### src/rtl/syn_fifo_pkg.sv
// rtl/syn_fifo_pkg.sv - shared constants and helpers for the parametrised FIFO
package syn_fifo_pkg;

    localparam int FWFT_OFF = 0;
    localparam int FWFT_ON  = 1;

    // Bits needed to index n distinct values; a minimum of 1 keeps port widths legal.
    function automatic int clog2(input int n);
        int v;
        int r;
        v = n - 1;
        r = 0;
        while (v > 0) begin
            r = r + 1;
            v = v >> 1;
        end
        if (r == 0) r = 1;
        return r;
    endfunction

endpackage

### src/rtl/fifo_ram.sv
// rtl/fifo_ram.sv - DEPTH x DATA_W storage, synchronous write, asynchronous read
module fifo_ram
    import syn_fifo_pkg::*;
#(
    parameter int DATA_W = 8,
    parameter int DEPTH  = 16
) (
    input  logic                      clk,
    input  logic                      we,
    input  logic [clog2(DEPTH)-1:0]   waddr,
    input  logic [DATA_W-1:0]         wdata,
    input  logic [clog2(DEPTH)-1:0]   raddr,
    output logic [DATA_W-1:0]         rdata
);

    logic [DATA_W-1:0] mem [DEPTH];

    always_ff @(posedge clk) begin
        if (we) begin
            mem[waddr] <= wdata;
        end
    end

    assign rdata = mem[raddr];

endmodule

### src/rtl/syn_fifo_param.sv
// rtl/syn_fifo_param.sv - parametrised single-clock FIFO with thresholds, sticky flags and FWFT mode
module syn_fifo_param
    import syn_fifo_pkg::*;
#(
    parameter int DATA_W    = 8,
    parameter int DEPTH     = 16,
    parameter int AFULL_TH  = 14,
    parameter int AEMPTY_TH = 2,
    parameter int FWFT      = FWFT_OFF
) (
    input  logic                        clk,
    input  logic                        rst,
    input  logic                        clear_i,
    input  logic                        wr_en_i,
    input  logic [DATA_W-1:0]           data_i,
    output logic                        full_o,
    output logic                        almost_full_o,
    output logic                        overflow_o,
    input  logic                        rd_en_i,
    output logic [DATA_W-1:0]           data_o,
    output logic                        valid_o,
    output logic                        empty_o,
    output logic                        almost_empty_o,
    output logic                        underflow_o,
    output logic [clog2(DEPTH+1)-1:0]   count_o
);

    localparam int ADDR_W = clog2(DEPTH);
    localparam int CNT_W  = clog2(DEPTH + 1);

    logic [ADDR_W-1:0] wr_ptr;
    logic [ADDR_W-1:0] rd_ptr;
    logic [CNT_W-1:0]  count_q;
    logic              ovf_q;
    logic              udf_q;
    logic [DATA_W-1:0] dout_q;
    logic              vld_q;
    logic [DATA_W-1:0] ram_rdata;
    logic              empty;
    logic              full;
    logic              rd_acc;
    logic              wr_acc;

    assign empty  = (count_q == '0);
    assign full   = (count_q == CNT_W'(DEPTH));
    assign rd_acc = rd_en_i && !empty;
    assign wr_acc = wr_en_i && (!full || rd_acc);

    // Explicit wrap so depths that are not a power of two cycle correctly.
    function automatic logic [ADDR_W-1:0] ptr_next(input logic [ADDR_W-1:0] p);
        return (p == ADDR_W'(DEPTH - 1)) ? '0 : p + 1'b1;
    endfunction

    fifo_ram #(
        .DATA_W (DATA_W),
        .DEPTH  (DEPTH)
    ) u_ram (
        .clk   (clk),
        .we    (wr_acc && !clear_i),
        .waddr (wr_ptr),
        .wdata (data_i),
        .raddr (rd_ptr),
        .rdata (ram_rdata)
    );

    always_ff @(posedge clk or posedge rst) begin
        if (rst) begin
            wr_ptr  <= '0;
            rd_ptr  <= '0;
            count_q <= '0;
            ovf_q   <= 1'b0;
            udf_q   <= 1'b0;
            dout_q  <= '0;
            vld_q   <= 1'b0;
        end else if (clear_i) begin
            wr_ptr  <= '0;
            rd_ptr  <= '0;
            count_q <= '0;
            ovf_q   <= 1'b0;
            udf_q   <= 1'b0;
            vld_q   <= 1'b0;
        end else begin
            if (wr_acc) wr_ptr <= ptr_next(wr_ptr);
            if (rd_acc) rd_ptr <= ptr_next(rd_ptr);
            if (wr_acc && !rd_acc) begin
                count_q <= count_q + 1'b1;
            end else if (rd_acc && !wr_acc) begin
                count_q <= count_q - 1'b1;
            end
            if (wr_en_i && !wr_acc) ovf_q <= 1'b1;
            if (rd_en_i && !rd_acc) udf_q <= 1'b1;
            vld_q <= rd_acc;
            if (rd_acc) dout_q <= ram_rdata;
        end
    end

    assign full_o         = full;
    assign empty_o        = empty;
    assign almost_full_o  = (count_q >= CNT_W'(AFULL_TH));
    assign almost_empty_o = (count_q <= CNT_W'(AEMPTY_TH));
    assign overflow_o     = ovf_q;
    assign underflow_o    = udf_q;
    assign count_o        = count_q;

    // FWFT masks the unreset storage while empty so data_o reads 0 after reset.
    assign data_o  = (FWFT == FWFT_ON) ? (empty ? '0 : ram_rdata) : dout_q;
    assign valid_o = (FWFT == FWFT_ON) ? !empty : vld_q;

endmodule

### config.mk
export PLATFORM = ihp-sg13g2
export DESIGN_NAME = syn_fifo_param
export DESIGN_NICKNAME = d
export VERILOG_FILES = /design/src/rtl/syn_fifo_pkg.sv /design/src/rtl/fifo_ram.sv /design/src/rtl/syn_fifo_param.sv
export SDC_FILE = /design/constraint.sdc
export NUM_CORES = 1
export LEC_CHECK = 0
export BUFFER_PORTS_ARGS = -buffer_cell sg13g2_buf_2
export CORE_MARGIN = 25
export CORE_UTILIZATION = 41
export CTS_BUF_LIST = sg13g2_buf_16
export DETAILED_ROUTE_END_ITERATION = 7
export SETUP_SLACK_MARGIN = 0.1
export SYNTH_ARGS = -nofsm -noshare
export SYNTH_HDL_FRONTEND = slang
export SYNTH_SLANG_ARGS = --single-unit
export TNS_END_PERCENT = 30
### constraint.sdc
create_clock -name clk -period 1.14 [get_ports clk]
set_input_delay 0.057 -clock clk [delete_from_list [all_inputs] [get_ports clk]]
set_output_delay 0.057 -clock clk [all_outputs]
set_load 0.02 [all_outputs]
==> results of run 1 <==
-- cells in the final DEF, fill, tap and decap left out, types with 2 or more instances in the layout --
| cell type | synthesis | final |
|---|---|---|
| sg13g2_a21oi_1 | 7 | 6 |
| sg13g2_and3_1 | 3 | 2 |
| sg13g2_buf_1 | 28 | 53 |
| sg13g2_buf_16 | 2 | 52 |
| sg13g2_buf_2 | 11 | 46 |
| sg13g2_buf_4 | 4 | 9 |
| sg13g2_buf_8 | 11 | 38 |
| sg13g2_dfrbpq_1 | 152 | 148 |
| sg13g2_dfrbpq_2 | 0 | 4 |
| sg13g2_dlygate4sd3_1 | 0 | 6 |
| sg13g2_inv_1 | 5 | 13 |
| sg13g2_mux2_1 | 137 | 137 |
| sg13g2_mux4_1 | 40 | 40 |
| sg13g2_nand2_1 | 15 | 11 |
| sg13g2_nand2_2 | 0 | 4 |
| sg13g2_nand2b_1 | 2 | 2 |
| sg13g2_nand3_1 | 8 | 8 |
| sg13g2_nand3b_1 | 2 | 2 |
| sg13g2_nand4_1 | 7 | 7 |
| sg13g2_nor2_1 | 23 | 18 |
| sg13g2_nor2_2 | 1 | 6 |
| sg13g2_nor3_1 | 3 | 3 |
| sg13g2_nor3_2 | 3 | 3 |
| sg13g2_o21ai_1 | 4 | 4 |
| sg13g2_tiehi | 1 | 128 |
| sg13g2_xnor2_1 | 4 | 4 |
| sg13g2_xor2_1 | 6 | 6 |
-- worst min-delay path by stage --
stage,slack [ns],end
5_1_grt,0.001,u_ram.mem[14][4]$_DFFE_PP_
2_1_floorplan,0.18,underflow_o$_DFFE_PP0P_
4_1_cts,0.02,u_ram.mem[12][4]$_DFFE_PP_
3_3_place_gp,0.27,underflow_o$_DFFE_PP0P_
6_report,0.03,u_ram.mem[8][4]$_DFFE_PP_
3_5_place_dp,0.27,underflow_o$_DFFE_PP0P_
-- worst max-delay path, cell delays in order (launching register included) --
cell and delay, ns:
sg13g2_dfrbpq_2 0.20, sg13g2_or4_1 0.24, sg13g2_buf_2 0.11, sg13g2_o21ai_1 0.17, sg13g2_nor2_2 0.13, sg13g2_buf_8 0.11, sg13g2_buf_1 0.07, sg13g2_mux2_1 0.13
-- final cells by class --
| type | count | area share, % |
|---|---|---|
| Clock buffer | 49 | 12.5 |
| Clock inverter | 8 | 0.245 |
| Inverter | 6 | 0.194 |
| Multi-Input combinational cell | 273 | 28.2 |
| Sequential cell | 152 | 42.0 |
| Tie cell | 128 | 5.24 |
| Timing Repair Buffer | 155 | 11.6 |
-- flip-flops by register name, indices dropped and copies added, names as in the netlist --
| register | flops |
|---|---|
| u_ram.mem | 128 |
| data_o | 8 |
| count_o | 5 |
| rd_ptr | 4 |
| wr_ptr | 4 |
| overflow_o | 1 |
| underflow_o | 1 |
| valid_o | 1 |
-- power by group --
part | switching (W) | internal [W]
clock network | 0.00217 | 0.00624
registers | 0.000237 | 0.00812
logic | 0.00100 | 0.00134
-- layer usage --
metal	part of all wire [%]	GRT usage [%]	wire length [um]	vias to the layer above
Metal5	0	0	0	-
Metal4	1.2	0	286	0
Metal3	44	10.1	10400	56
Metal2	55	15.6	13200	2036
Metal1	-	-	-	2364
-- repair_timing --
| action | CTS | global route |
|---|---|---|
| resized for setup | 24 | 20 |
| setup buffers | 12 | 11 |
| hold buffers | 5 | 1 |
| pin swaps | 14 | 12 |
| endpoints found under the setup margin | 149 | 153 |
| endpoints found under the hold margin | 7 | 4 |
-- through the flow --
stage	instances	power [W]	cell area (sq um)	hold slack, ns	setup TNS, ns
floorplan	615	0.00988	14100	0.177	-12.39
global route	771	0.0197	17700	0.00142	-9.31
finish	771	0.0191	17700	0.0273	-6.20
global placement	685	0.0104	14900	0.272	-4.29
CTS	759	0.0190	17500	0.0156	-0.908
detailed placement	685	0.0104	14900	0.274	-6.17
-- cells by family after synthesis --
group	count (synthesis)
multiplexers	178
AND/OR/NAND/NOR	73
flip-flops	152
buffers and inverters	62
AO/OA/AOI/OAI	12
other	1
XOR/XNOR	10
==> metrics.md, run 1 <==
| Metric | Value |
|---|---|
| Run status | `finished with violations` |
| Violations in the final reports | `max-fanout violations, negative setup slack` |
| Number of levels the H-tree was split into | `5` |
| Count of final max-slew check failures | `0` |
| Multiplexer fraction of the synthesized cell area | `between 30 and 40%` |
| Commonest cells in the synthesized netlist | `sg13g2_dfrbpq_1, sg13g2_mux2_1, sg13g2_mux4_1` |
| Kind of path behind the tightest hold check | `in2reg` |
| Post-DR wirelength/cell | `around 31 um` |
| Number of diodes | `0` |
| # IOs | `33` |
| DRC | `0` |
| Antenna violation net count after detailed routing | `0` |
| Number of instances in the synthesized netlist | `slightly below 500` |
| Setup slack of the most critical reg-to-reg path | `-0.10 ns` |
| Dominant cell by count in the synthesized netlist | `sg13g2_dfrbpq_1` |
| Setup repair after global routing missed its margin | `yes` |
| Number of vias per cell after detailed routing | `approximately 5.8` |
| Worst R2R End | `data_o[2]$_DFFE_PP0P_` |
| RD Place Congestion | `roughly 0.50` |
| Fill cell instance count of the final layout | `roughly 1500` |
| Post-place setup slack | `-0.102 ns` |
| Minimum clock period | `1.24 ns` |
| Pwr dens | `approximately 1100 mW/mm^2` |
| Vertical die dimension | `229 um` |
| NumNets Final | `between 700 and 800` |
| CP Max Fanout | `5` |
| Clock latency at the later pin of the worst-skew pair | `about 0.30 ns` |
| Share of the synthesized area in the top cell type | `a little under three fifths` |
| TritonCTS clock tree | `done` |
| Setup-failing EPs final | `127` |
| Overall die width | `about 230 um` |
| Share of the cycle needed by the critical path after routing | `109%` |
| Pins over their fanout limit | `1` |
| CORE AREA | `about 0.032 sq mm` |
| Post-synthesis simple-gate area fraction | `a little over 5%` |
| Number of warnings reported in the yosys synthesis log | `1` |
| Category of the worst setup path launch point | `flip-flop` |
| Clock root buffer master | `sg13g2_buf_16` |
| Post-layout util | `between 50% and 60%` |
| Max-slew headroom | `between 90% and 100%` |
| Wire length of the first global-routing pass | `between 30000 and 40000 um` |
| Count of unique library cells instantiated by Yosys | `33` |
| Number of synthesized register bits | `152` |
| Worst hold path startpoint | `data_i[4]` |
| Fraction of synthesized cell area in xor and xnor cells | `about 1.1%` |
| Seq. cell area | `0.00745 sq mm` |
| Layout Area Growth over Synthesis | `34.8%` |
| Clk sink count | `152` |
| Starting density of the core | `41.5%` |
| Destination of the critical timing path | `data_o[2]$_DFFE_PP0P_` |
| Post-detail-place hpwl | `between 15000 and 20000 um` |
| Count of inserted tapcells | `0` |
| Sequential-to-total area share from yosys stat | `about 57%` |
| Worst Max-Slew Pin Slew | `0.237 ns` |
| Remaining global-route overflow | `0` |
| Timing startpoint of the critical path | `count_o[1]$_DFFE_PP0P_` |
| Area occupied by multi-input gates | `roughly 0.0050 sq mm` |
| Max cap viols | `0` |
| Static power due to leakage | `around 1000 nW` |
| Std cell rows | `47` |
| Leading post-synthesis cells by cell area | `sg13g2_dfrbpq_1, sg13g2_mux2_1, sg13g2_mux4_1, sg13g2_buf_8, sg13g2_buf_1` |
| First-pass iteration count of the detailed router | `4` |
| Worst path setup slack after routing | `-0.102 ns` |
| Cell Area, Synth | `0.0132 sq mm` |
| Kind of capture point of the worst setup path | `flip-flop` |
| Area of the die | `0.0525 sq mm` |
| Max Clk Rate | `0.805 GHz` |
| Number of CTS-inserted buffers | `just under 50` |
| WHS Path Cells | `2` |
| Fraction of the mapped netlist area in compound gates | `less than 1%` |
| Fin. Hold Viols | `0` |
| Number of buffers inserted by port buffering | `32` |
| Count of routing violations after the opening detailed-route iteration | `200` |
| All-layer global routing usage | `6.27%` |
| Critical Path RT | `about 1.3 ns` |
| Most used flip-flop cell after synthesis | `sg13g2_dfrbpq_1` |
| Post-synthesis cell type with the largest combined area | `sg13g2_dfrbpq_1` |
| Buffer levels on the longest clock path | `3` |
| Routed wire length | `~24000 um` |
| Largest net degree at the start of global routing | `17` |
| Register-to-Register Path Depth | `7` |
| Avg Inst Size Synth | `27.0 sq um` |
| Clk pin slew, worst setup/hold paths | `approximately 0.02 ns` |
| Peak supply drop | `roughly 11 mV` |
| Antenna violations before repair | `0` |
| Ratio of cells with drive above 1 in the final layout | `a little over a fifth` |
| Via count of the first global-routing pass | `5000` |
| Arrival time of the worst setup path | `roughly 1.4 ns` |
| Total via count in the routed design | `4456` |
| Setup skew after layout | `~0.020 ns` |
| Start-to-end type of the worst setup path | `reg2reg` |
| Worst flop-to-flop path startpoint | `count_o[1]$_DFFE_PP0P_` |
| Combinational family with the most area after synthesis | `multiplexers` |
Note: power is estimated with default switching activity, not from simulation.
==> run 2: changes to the inputs <==
Settings changed: ABC_AREA set to 1, GPL_ROUTABILITY_DRIVEN set to 1, PLACE_DENSITY set to 0.57.
==> run 2 against run 1 <==
Net effect:
- the run still ends with max-fanout violations, negative setup slack unresolved
- cell count rose by 51%
- register-to-register slack about the same
- core utilization grew 2.7 points
- count of clock-buffer cells in the layout unchanged
- critical path depth up 4
- clock skew shrank 0.017 ns
- sequential share of layout area decreased by 2.0 points
- hold slack better by 0.0094 ns
- sequential power rose by 7.1%
- first-iteration DRC count up 13%
- die area rose by 0.46%
- critical endpoint is now count_o[0]$_DFFE_PP0P_
==> metrics.md, run 2 <==
| Metric | Value |
|---|---|
| Worst flop-to-flop path startpoint | `count_o[2]$_DFFE_PP0P_` |
| Number of synthesized register bits | `152` |
| Max-slew headroom | `about nine tenths` |
| Setup repair after global routing missed its margin | `yes` |
| Std cell rows | `47` |
| Setup-failing EPs final | `~120` |
| Cell internal pwr | `between 0.015 and 0.02 W` |
| Via count of the first global-routing pass | `6569` |
| Setup slack of the most critical reg-to-reg path | `-0.1 ns` |
| Clk sink count | `152` |
| Inst Count DP | `around 1100` |
| NumNets Final | `1174` |
| Post-detail-place hpwl | `20700 um` |
| Ratio of cells with drive above 1 in the final layout | `22.3%` |
| Antenna violations before repair | `0` |
| Max Clk Rate | `a little over 0.8 GHz` |
| Worst Max-Slew Pin Slew | `between 0.2 and 0.3 ns` |
| NetSw | `0.00441 W` |
| Buffer levels on the longest clock path | `3` |
| DRC | `0` |
| Run status | `finished with violations` |
| WHS Path Cells | `3` |
| Avg Inst Size Synth | `between 15 and 20 sq um` |
| Leading post-synthesis cells by cell area | `sg13g2_dfrbpq_1, sg13g2_o21ai_1, sg13g2_nand2_1, sg13g2_a21oi_1, sg13g2_inv_1` |
| Pwr dens | `~1100 mW/mm^2` |
| Static power due to leakage | `967 nW` |
| Count of inserted tapcells | `0` |
| Largest net degree at the start of global routing | `17` |
| Fin. Hold Viols | `0` |
| Minimum clock period | `1.24 ns` |
| Cell Area, Synth | `around 0.013 sq mm` |
| Overall die width | `230 um` |
| Register-to-Register Path Depth | `11` |
| Number of buffers inserted by port buffering | `32` |
| All-layer global routing usage | `under 10%` |
| Number of instances in the synthesized netlist | `a little over 800` |
| Leading cell type in the layout, fill and taps excluded | `sg13g2_o21ai_1` |
| Number of vias per cell after detailed routing | `about 5.5` |
| Fraction of power consumed by combinational cells | `between 10% and 20%` |
| Number of levels the H-tree was split into | `5` |
| Fraction of power consumed by sequential logic | `about 43%` |
| Remaining global-route overflow | `0` |
| Kind of path behind the tightest hold check | `in2reg` |
| Crit-path cells | `nor2_2, nand3_1, nand2_2, inv_4, buf_8, a21oi_2, nand2_2, buf_1, buf_1, buf_2, o21ai_1` |
| Post-layout util | `between 50% and 60%` |
| Clock share of power | `about two fifths` |
| Count of routing violations after the opening detailed-route iteration | `between 200 and 250` |
| Area of the die | `0.0528 sq mm` |
| Count of final max-slew check failures | `0` |
| Worst R2R End | `count_o[0]$_DFFE_PP0P_` |
| Crit-path max cell delay | `between 0.15 and 0.2 ns` |
| Category of the worst setup path launch point | `flip-flop` |
| Commonest cells in the synthesized netlist | `sg13g2_o21ai_1, sg13g2_dfrbpq_1, sg13g2_nand2_1` |
| Clock latency at the later pin of the worst-skew pair | `just under 0.3 ns` |
| First-pass iteration count of the detailed router | `4` |
| Vertical die dimension | `230 um` |
| RD Place Congestion | `slightly below 0.5` |
| Post-synthesis cell type with the largest combined area | `sg13g2_dfrbpq_1` |
| Setup skew after layout | `between 0.003 and 0.004 ns` |
| Final TNS setup | `-4.65 ns` |
| Max cap viols | `0` |
| TritonCTS clock tree | `done` |
| Start-to-end type of the worst setup path | `reg2reg` |
| Share of the cycle needed by the critical path after routing | `108%` |
| Dominant cell by count in the synthesized netlist | `sg13g2_o21ai_1` |
| Post-layout instance count excluding filler cells | `1167` |
| Destination of the worst hold path | `u_ram.mem[1][7]$_DFFE_PP_` |
| Wire length of the first global-routing pass | `43400 um` |
| Violations in the final reports | `max-fanout violations, negative setup slack` |
| Clk pin slew, worst setup/hold paths | `0.02 ns` |
| CORE AREA | `0.0318 sq mm` |
| Layout Area Growth over Synthesis | `40.9%` |
| Critical path's slowest cell | `sg13g2_dfrbpq_2` |
| Count of unique library cells instantiated by Yosys | `31` |
| Critical Path RT | `roughly 1.3 ns` |
| Max FFs per register | `approximately 130` |
| Kind of capture point of the worst setup path | `flip-flop` |
| Post-DR wirelength/cell | `between 20 and 25 um` |
| Arrival time of the worst setup path | `~1.4 ns` |
| Peak supply drop | `roughly 19 mV` |
| Number of warnings reported in the yosys synthesis log | `1` |
| Antenna violation net count after detailed routing | `0` |
| Worst hold path startpoint | `data_i[7]` |
| Total via count in the routed design | `6373` |
| Worst hold-check slack | `approximately 0.037 ns` |
| Most frequent cells in the layout | `sg13g2_o21ai_1, sg13g2_dfrbpq_1, sg13g2_nand2_1, sg13g2_tiehi, sg13g2_buf_1` |
| Share of the synthesized area in the top cell type | `a little under three fifths` |
| Clock root buffer master | `sg13g2_buf_16` |
| Register with the highest flop count | `u_ram.mem` |
| Most used flip-flop cell after synthesis | `sg13g2_dfrbpq_1` |
| Number of diodes | `0` |
| Pins over their fanout limit | `1` |
| Switching power share of the total | `21.3%` |
| Starting density of the core | `41.6%` |
| Sequential-to-total area share from yosys stat | `a little under three fifths` |
| Routed wire length | `between 20000 and 30000 um` |
| Worst path setup slack after routing | `-0.0956 ns` |
| Number of CTS-inserted buffers | `49` |
| # IOs | `33` |
| CP Max Fanout | `3` |
## run 2: cell count changes after synthesis, moves of 32 or more
cell             previous run  this run
sg13g2_mux4_1              40         0
sg13g2_nand2_1             15       152
sg13g2_inv_1                5        58
sg13g2_o21ai_1              4       195
sg13g2_mux2_1             137         0
sg13g2_nand2b_1             2        34
sg13g2_a21oi_1              7        42
## run 2: cell type report
class / instances / area [sq um]
Tie cell: 128 / 929
Timing Repair Buffer: 203 / 2550
Clock buffer: 49 / 2220
Multi-Input combinational cell: 564 / 5060
Clock inverter: 8 / 43.5
Fill cell: 1692 / 13200
Inverter: 63 / 383
Sequential cell: 152 / 7460
## run 2: timing repair
item,in CTS,in global routing
resized for setup,68,46
hold buffers,2,0
pin swaps,23,15
setup endpoints to repair,148,154
setup buffers,15,9
endpoints found under the hold margin,3,0
## run 2: how the worst max path moves through the flow
stage / startpoint / end / slack [ns]
floorplan: count_o[0]$_DFFE_PP0P_ / u_ram.mem[10][7]$_DFFE_PP_ / -0.11
global placement: rd_ptr[0]$_DFFE_PP0P_ / data_o[6]$_DFFE_PP0P_ / -0.05
detailed placement: count_o[2]$_DFFE_PP0P_ / u_ram.mem[7][1]$_DFFE_PP_ / -0.04
CTS: count_o[2]$_DFFE_PP0P_ / u_ram.mem[7][1]$_DFFE_PP_ / -0.03
global route: count_o[0]$_DFFE_PP0P_ / empty_o / -0.17
finish: count_o[2]$_DFFE_PP0P_ / count_o[0]$_DFFE_PP0P_ / -0.1
## run 2: logic make-up (layout without fill, tap and decap cells)
logic type | count (synthesis) | in the layout | share of synthesized area, %
buf+inv | 114 | 323 | 6.59
compound gates | 240 | 240 | 16.5
simple gates | 323 | 323 | 20.4
flops | 152 | 152 | 56.3
other cells | 1 | 128 | 0.0548
xor+xnor | 1 | 1 | 0.110
## run 2: layer usage
| layer | up-vias | routed length [um] | share of wire, % | global-route usage (%) |
|---|---|---|---|---|
| Metal2 | 2867 | 15200 | 53 | 17.7 |
| Metal5 | - | 7 | 0.025 | 0 |
| Metal4 | 2 | 722 | 2.5 | 0 |
| Metal3 | 85 | 12700 | 44 | 12.1 |
| Metal1 | 3419 | - | - | - |
## run 2: power groups by stage
stage	Clock, W	Sequential (W)	Combinational, W
after floorplan	0	0.00901	0.00166
after global placement	0	0.00898	0.00280
after detailed placement	0	0.00898	0.00282
after CTS	0.00853	0.00895	0.00307
after global routing	0.00879	0.00903	0.00360
final	0.00847	0.00895	0.00324
## run 2: critical path, delay by kind of cell (launching register included)
family	cells	cell delay [ns]
simple gates	4	0.42
compound gates	2	0.17
buf+inv	5	0.34
flops	1	0.18
## run 2: per-stage QoR
| step | cell area, sq um | setup slack [ns] | total power, W |
|---|---|---|---|
| after floorplan | 14200 | -0.109 | 0.0107 |
| after global placement | 15500 | -0.0481 | 0.0118 |
| after detailed placement | 15500 | -0.0443 | 0.0118 |
| after CTS | 18400 | -0.0328 | 0.0205 |
| after global routing | 18600 | -0.175 | 0.0214 |
| final | 18600 | -0.0956 | 0.0207 |
==> run 3: changes to the inputs <==
Settings changed: CORE_MARGIN 25 to not set, GPL_TIMING_DRIVEN set to 0.
==> run 3 against run 2 <==
Net effect:
- the flow still finishes with violations (max-fanout violations, negative setup slack)
- flip-flop and latch count stayed put
- die area is 13% lower
- setup slack worse by 0.16 ns
- via count is 9.6% higher
- first-iteration DRC count is 72% higher
- core utilization is 4.2 points higher
- power is 3.7% higher
- wire length is 28% higher
- critical path depth is 2 higher
- count of clock-buffer cells in the layout stayed put
- maximum frequency is 12% lower
- clock skew is 0.0075 ns higher
- critical path type unchanged
- critical endpoint is now u_ram.mem[2][6]$_DFFE_PP_
- largest power group unchanged
==> metrics.md, run 3 (synthesis results as in run 2) <==
| Metric | Value |
|---|---|
| Routed wire length | `around 37000 um` |
| Share of the cycle needed by the critical path after routing | `123%` |
| Kind of path behind the tightest hold check | `in2reg` |
| Clk pin slew, worst setup/hold paths | `approximately 0.020 ns` |
| Count of final max-slew check failures | `0` |
| Violations in the final reports | `max-fanout violations, negative setup slack` |
| Post-DR wirelength/cell | `30.9 um` |
| Number of buffers inserted by port buffering | `31` |
| Crit-path max cell delay | `0.20 ns` |
| Number of buffers and inverters on the critical path | `6` |
| Ratio of cells with drive above 1 in the final layout | `between 20% and 30%` |
| Overall die width | `around 210 um` |
| Post-detail-place hpwl | `25100 um` |
| Largest net degree at the start of global routing | `17` |
| Number of levels the H-tree was split into | `5` |
| Clock root buffer master | `sg13g2_buf_16` |
| RD Place Congestion | `~0.45` |
| # IOs | `33` |
| Std cell rows | `47` |
| Antenna violation net count after detailed routing | `0` |
| Vertical die dimension | `approximately 210 um` |
| All-layer global routing usage | `around 11%` |
| CORE AREA | `around 0.032 sq mm` |
| Area occupied by multi-input gates | `between 0.005 and 0.006 sq mm` |
| Count of inserted tapcells | `0` |
| DRC | `0` |
| Critical Path RT | `1.30 ns` |
| CP Max Fanout | `8` |
| Antenna violations before repair | `0` |
| Cell family with the largest share of critical-path delay | `buffers and inverters` |
| Pwr dens | `1070 mW/mm^2` |
| Most frequent cells in the layout | `sg13g2_o21ai_1, sg13g2_nand2_1, sg13g2_dfrbpq_1, sg13g2_tiehi, sg13g2_buf_16` |
| Arrival time of the worst setup path | `approximately 1.6 ns` |
| Via count of the first global-routing pass | `approximately 7100` |
| First-pass iteration count of the detailed router | `5` |
| Fin. Hold Viols | `0` |
| Pins over their fanout limit | `1` |
| Setup skew after layout | `around 0.011 ns` |
| Seq. cell area | `~0.0075 sq mm` |
| Remaining global-route overflow | `0` |
| Total via count in the routed design | `between 6000 and 7000` |
| Max cap viols | `0` |
| Worst path setup slack after routing | `-0.261 ns` |
| Static power due to leakage | `925 nW` |
| Wire length of the first global-routing pass | `approximately 54000 um` |
| Clock latency at the later pin of the worst-skew pair | `0.29 ns` |
| Fill cell instance count of the final layout | `1567` |
| Count of routing violations after the opening detailed-route iteration | `389` |
| Max Clk Rate | `between 0.7 and 0.8 GHz` |
| Area of the die | `approximately 0.046 sq mm` |
| Buffer levels on the longest clock path | `3` |
| Setup repair after global routing missed its margin | `yes` |
| Worst hold-check slack | `between 0.07 and 0.08 ns` |
| Kind of capture point of the worst setup path | `flip-flop` |
| NumNets Final | `approximately 1200` |
| Final TNS setup | `-24.85 ns` |
| Critical path's slowest cell | `sg13g2_dfrbpq_2` |
| Clk sink count | `approximately 150` |
| Starting density of the core | `between 40% and 50%` |
| Number of vias per cell after detailed routing | `5.88` |
| Max FFs per register | `~130` |
| Number of diodes | `0` |
| Run status | `finished with violations` |
| Max-slew headroom | `between 80% and 90%` |
| Minimum clock period | `between 1 and 1.5 ns` |
| TritonCTS clock tree | `done` |
| Leading cell type in the layout, fill and taps excluded | `sg13g2_o21ai_1` |
| Crit-path cells | `buf_16, nor2_2, nand4_1, nand2_2, nor2_2, inv_4, nor3_2, buf_8, buf_1, nand2_2, buf_8, buf_16, o21ai_1` |
| Number of CTS-inserted buffers | `49` |
| Peak supply drop | `45.8 mV` |
| Category of the worst setup path launch point | `flip-flop` |
| Register with the highest flop count | `u_ram.mem` |
| Start-to-end type of the worst setup path | `reg2reg` |
| Setup-failing EPs final | `roughly 140` |
| Layout Area Growth over Synthesis | `50.9%` |
| Worst Max-Slew Pin Slew | `between 0.2 and 0.3 ns` |
==> run 3: cell types whose count changed in the layout (fill, tap and decap cells not counted), sizes merged <==
cell / before / now
buf: 250 / 269
dlygate4sd3: 2 / 3
==> run 3: layer usage <==
| metal | routed length, um | global-route usage, % | vias to the layer above |
|---|---|---|---|
| Metal1 | - | - | 3480 |
| Metal2 | 17900 | 25.3 | 3260 |
| Metal3 | 16900 | 18.3 | 243 |
| Metal4 | 1840 | 0.441 | 2 |
| Metal5 | 17 | 0 | - |
==> run 3: path summary, 6_finish.rpt <==
path | startpoint | end | slack, ns | depth (start not counted)
worst max-delay path | count_o[0]$_DFFE_PP0P_ | u_ram.mem[2][6]$_DFFE_PP_ | -0.26 | 13
worst min-delay path | clear_i | underflow_o$_DFFE_PP0P_ | 0.08 | 3
worst max register to register | count_o[0]$_DFFE_PP0P_ | u_ram.mem[2][6]$_DFFE_PP_ | -0.26 | 13
worst min register to register | u_ram.mem[1][2]$_DFFE_PP_ | u_ram.mem[1][2]$_DFFE_PP_ | 0.28 | 2
max in group asynchronous | rst | data_o[0]$_DFFE_PP0P_ | 0.45 | 5
min in group asynchronous | rst | rd_ptr[2]$_DFFE_PP0P_ | 0.14 | 3
==> run 3: what timing repair did <==
item                                   4_1_cts  5_1_grt
resized for setup                          249       24
setup endpoints to repair                  148      152
pin swaps                                   52       13
hold buffers                                 3        0
endpoints found under the hold margin        6        0
setup buffers                               81        5
==> run 3: worst register-to-register path, stage by stage (launching register included) <==
cell and delay, ns:
sg13g2_dfrbpq_2 0.20, sg13g2_buf_16 0.08, sg13g2_nor2_2 0.03, sg13g2_nand4_1 0.06
sg13g2_nand2_2 0.06, sg13g2_nor2_2 0.11, sg13g2_inv_4 0.05, sg13g2_nor3_2 0.13
sg13g2_buf_8 0.13, sg13g2_buf_1 0.08, sg13g2_nand2_2 0.07, sg13g2_buf_8 0.11
sg13g2_buf_16 0.08, sg13g2_o21ai_1 0.09
==> run 3: final cells by class <==
class                   count  share of cell area [%]
flip-flops and latches    152                    37.3
repair buffers            172                    14.5
inverters                  63                    1.99
tie cells                 128                    4.65
plain buffers              51                    4.91
multi-input cells         564                    25.2
clock inverters             8                   0.218
clock buffers              49                    11.1
==> run 3: through the flow <==
stage | worst slack, ns | total power, W | cell area [sq um] | util (%) | std cells
floorplan | -0.109 | 0.0107 | 14200 | - | 958
global placement | -0.662 | 0.0116 | 14400 | 45.4 | 989
detailed placement | -1.05 | 0.0117 | 14800 | 46.6 | 1041
CTS | -0.227 | 0.0213 | 19700 | 62.1 | 1182
global route | -0.347 | 0.0221 | 20000 | 62.8 | 1187
finish | -0.261 | 0.0214 | 20000 | 62.8 | 1187
==> run 3: report_power, final <==
part | internal [W] | switching (W)
combinational | 0.00187 | 0.00206
sequential | 0.00860 | 0.000387
clock | 0.00624 | 0.00228
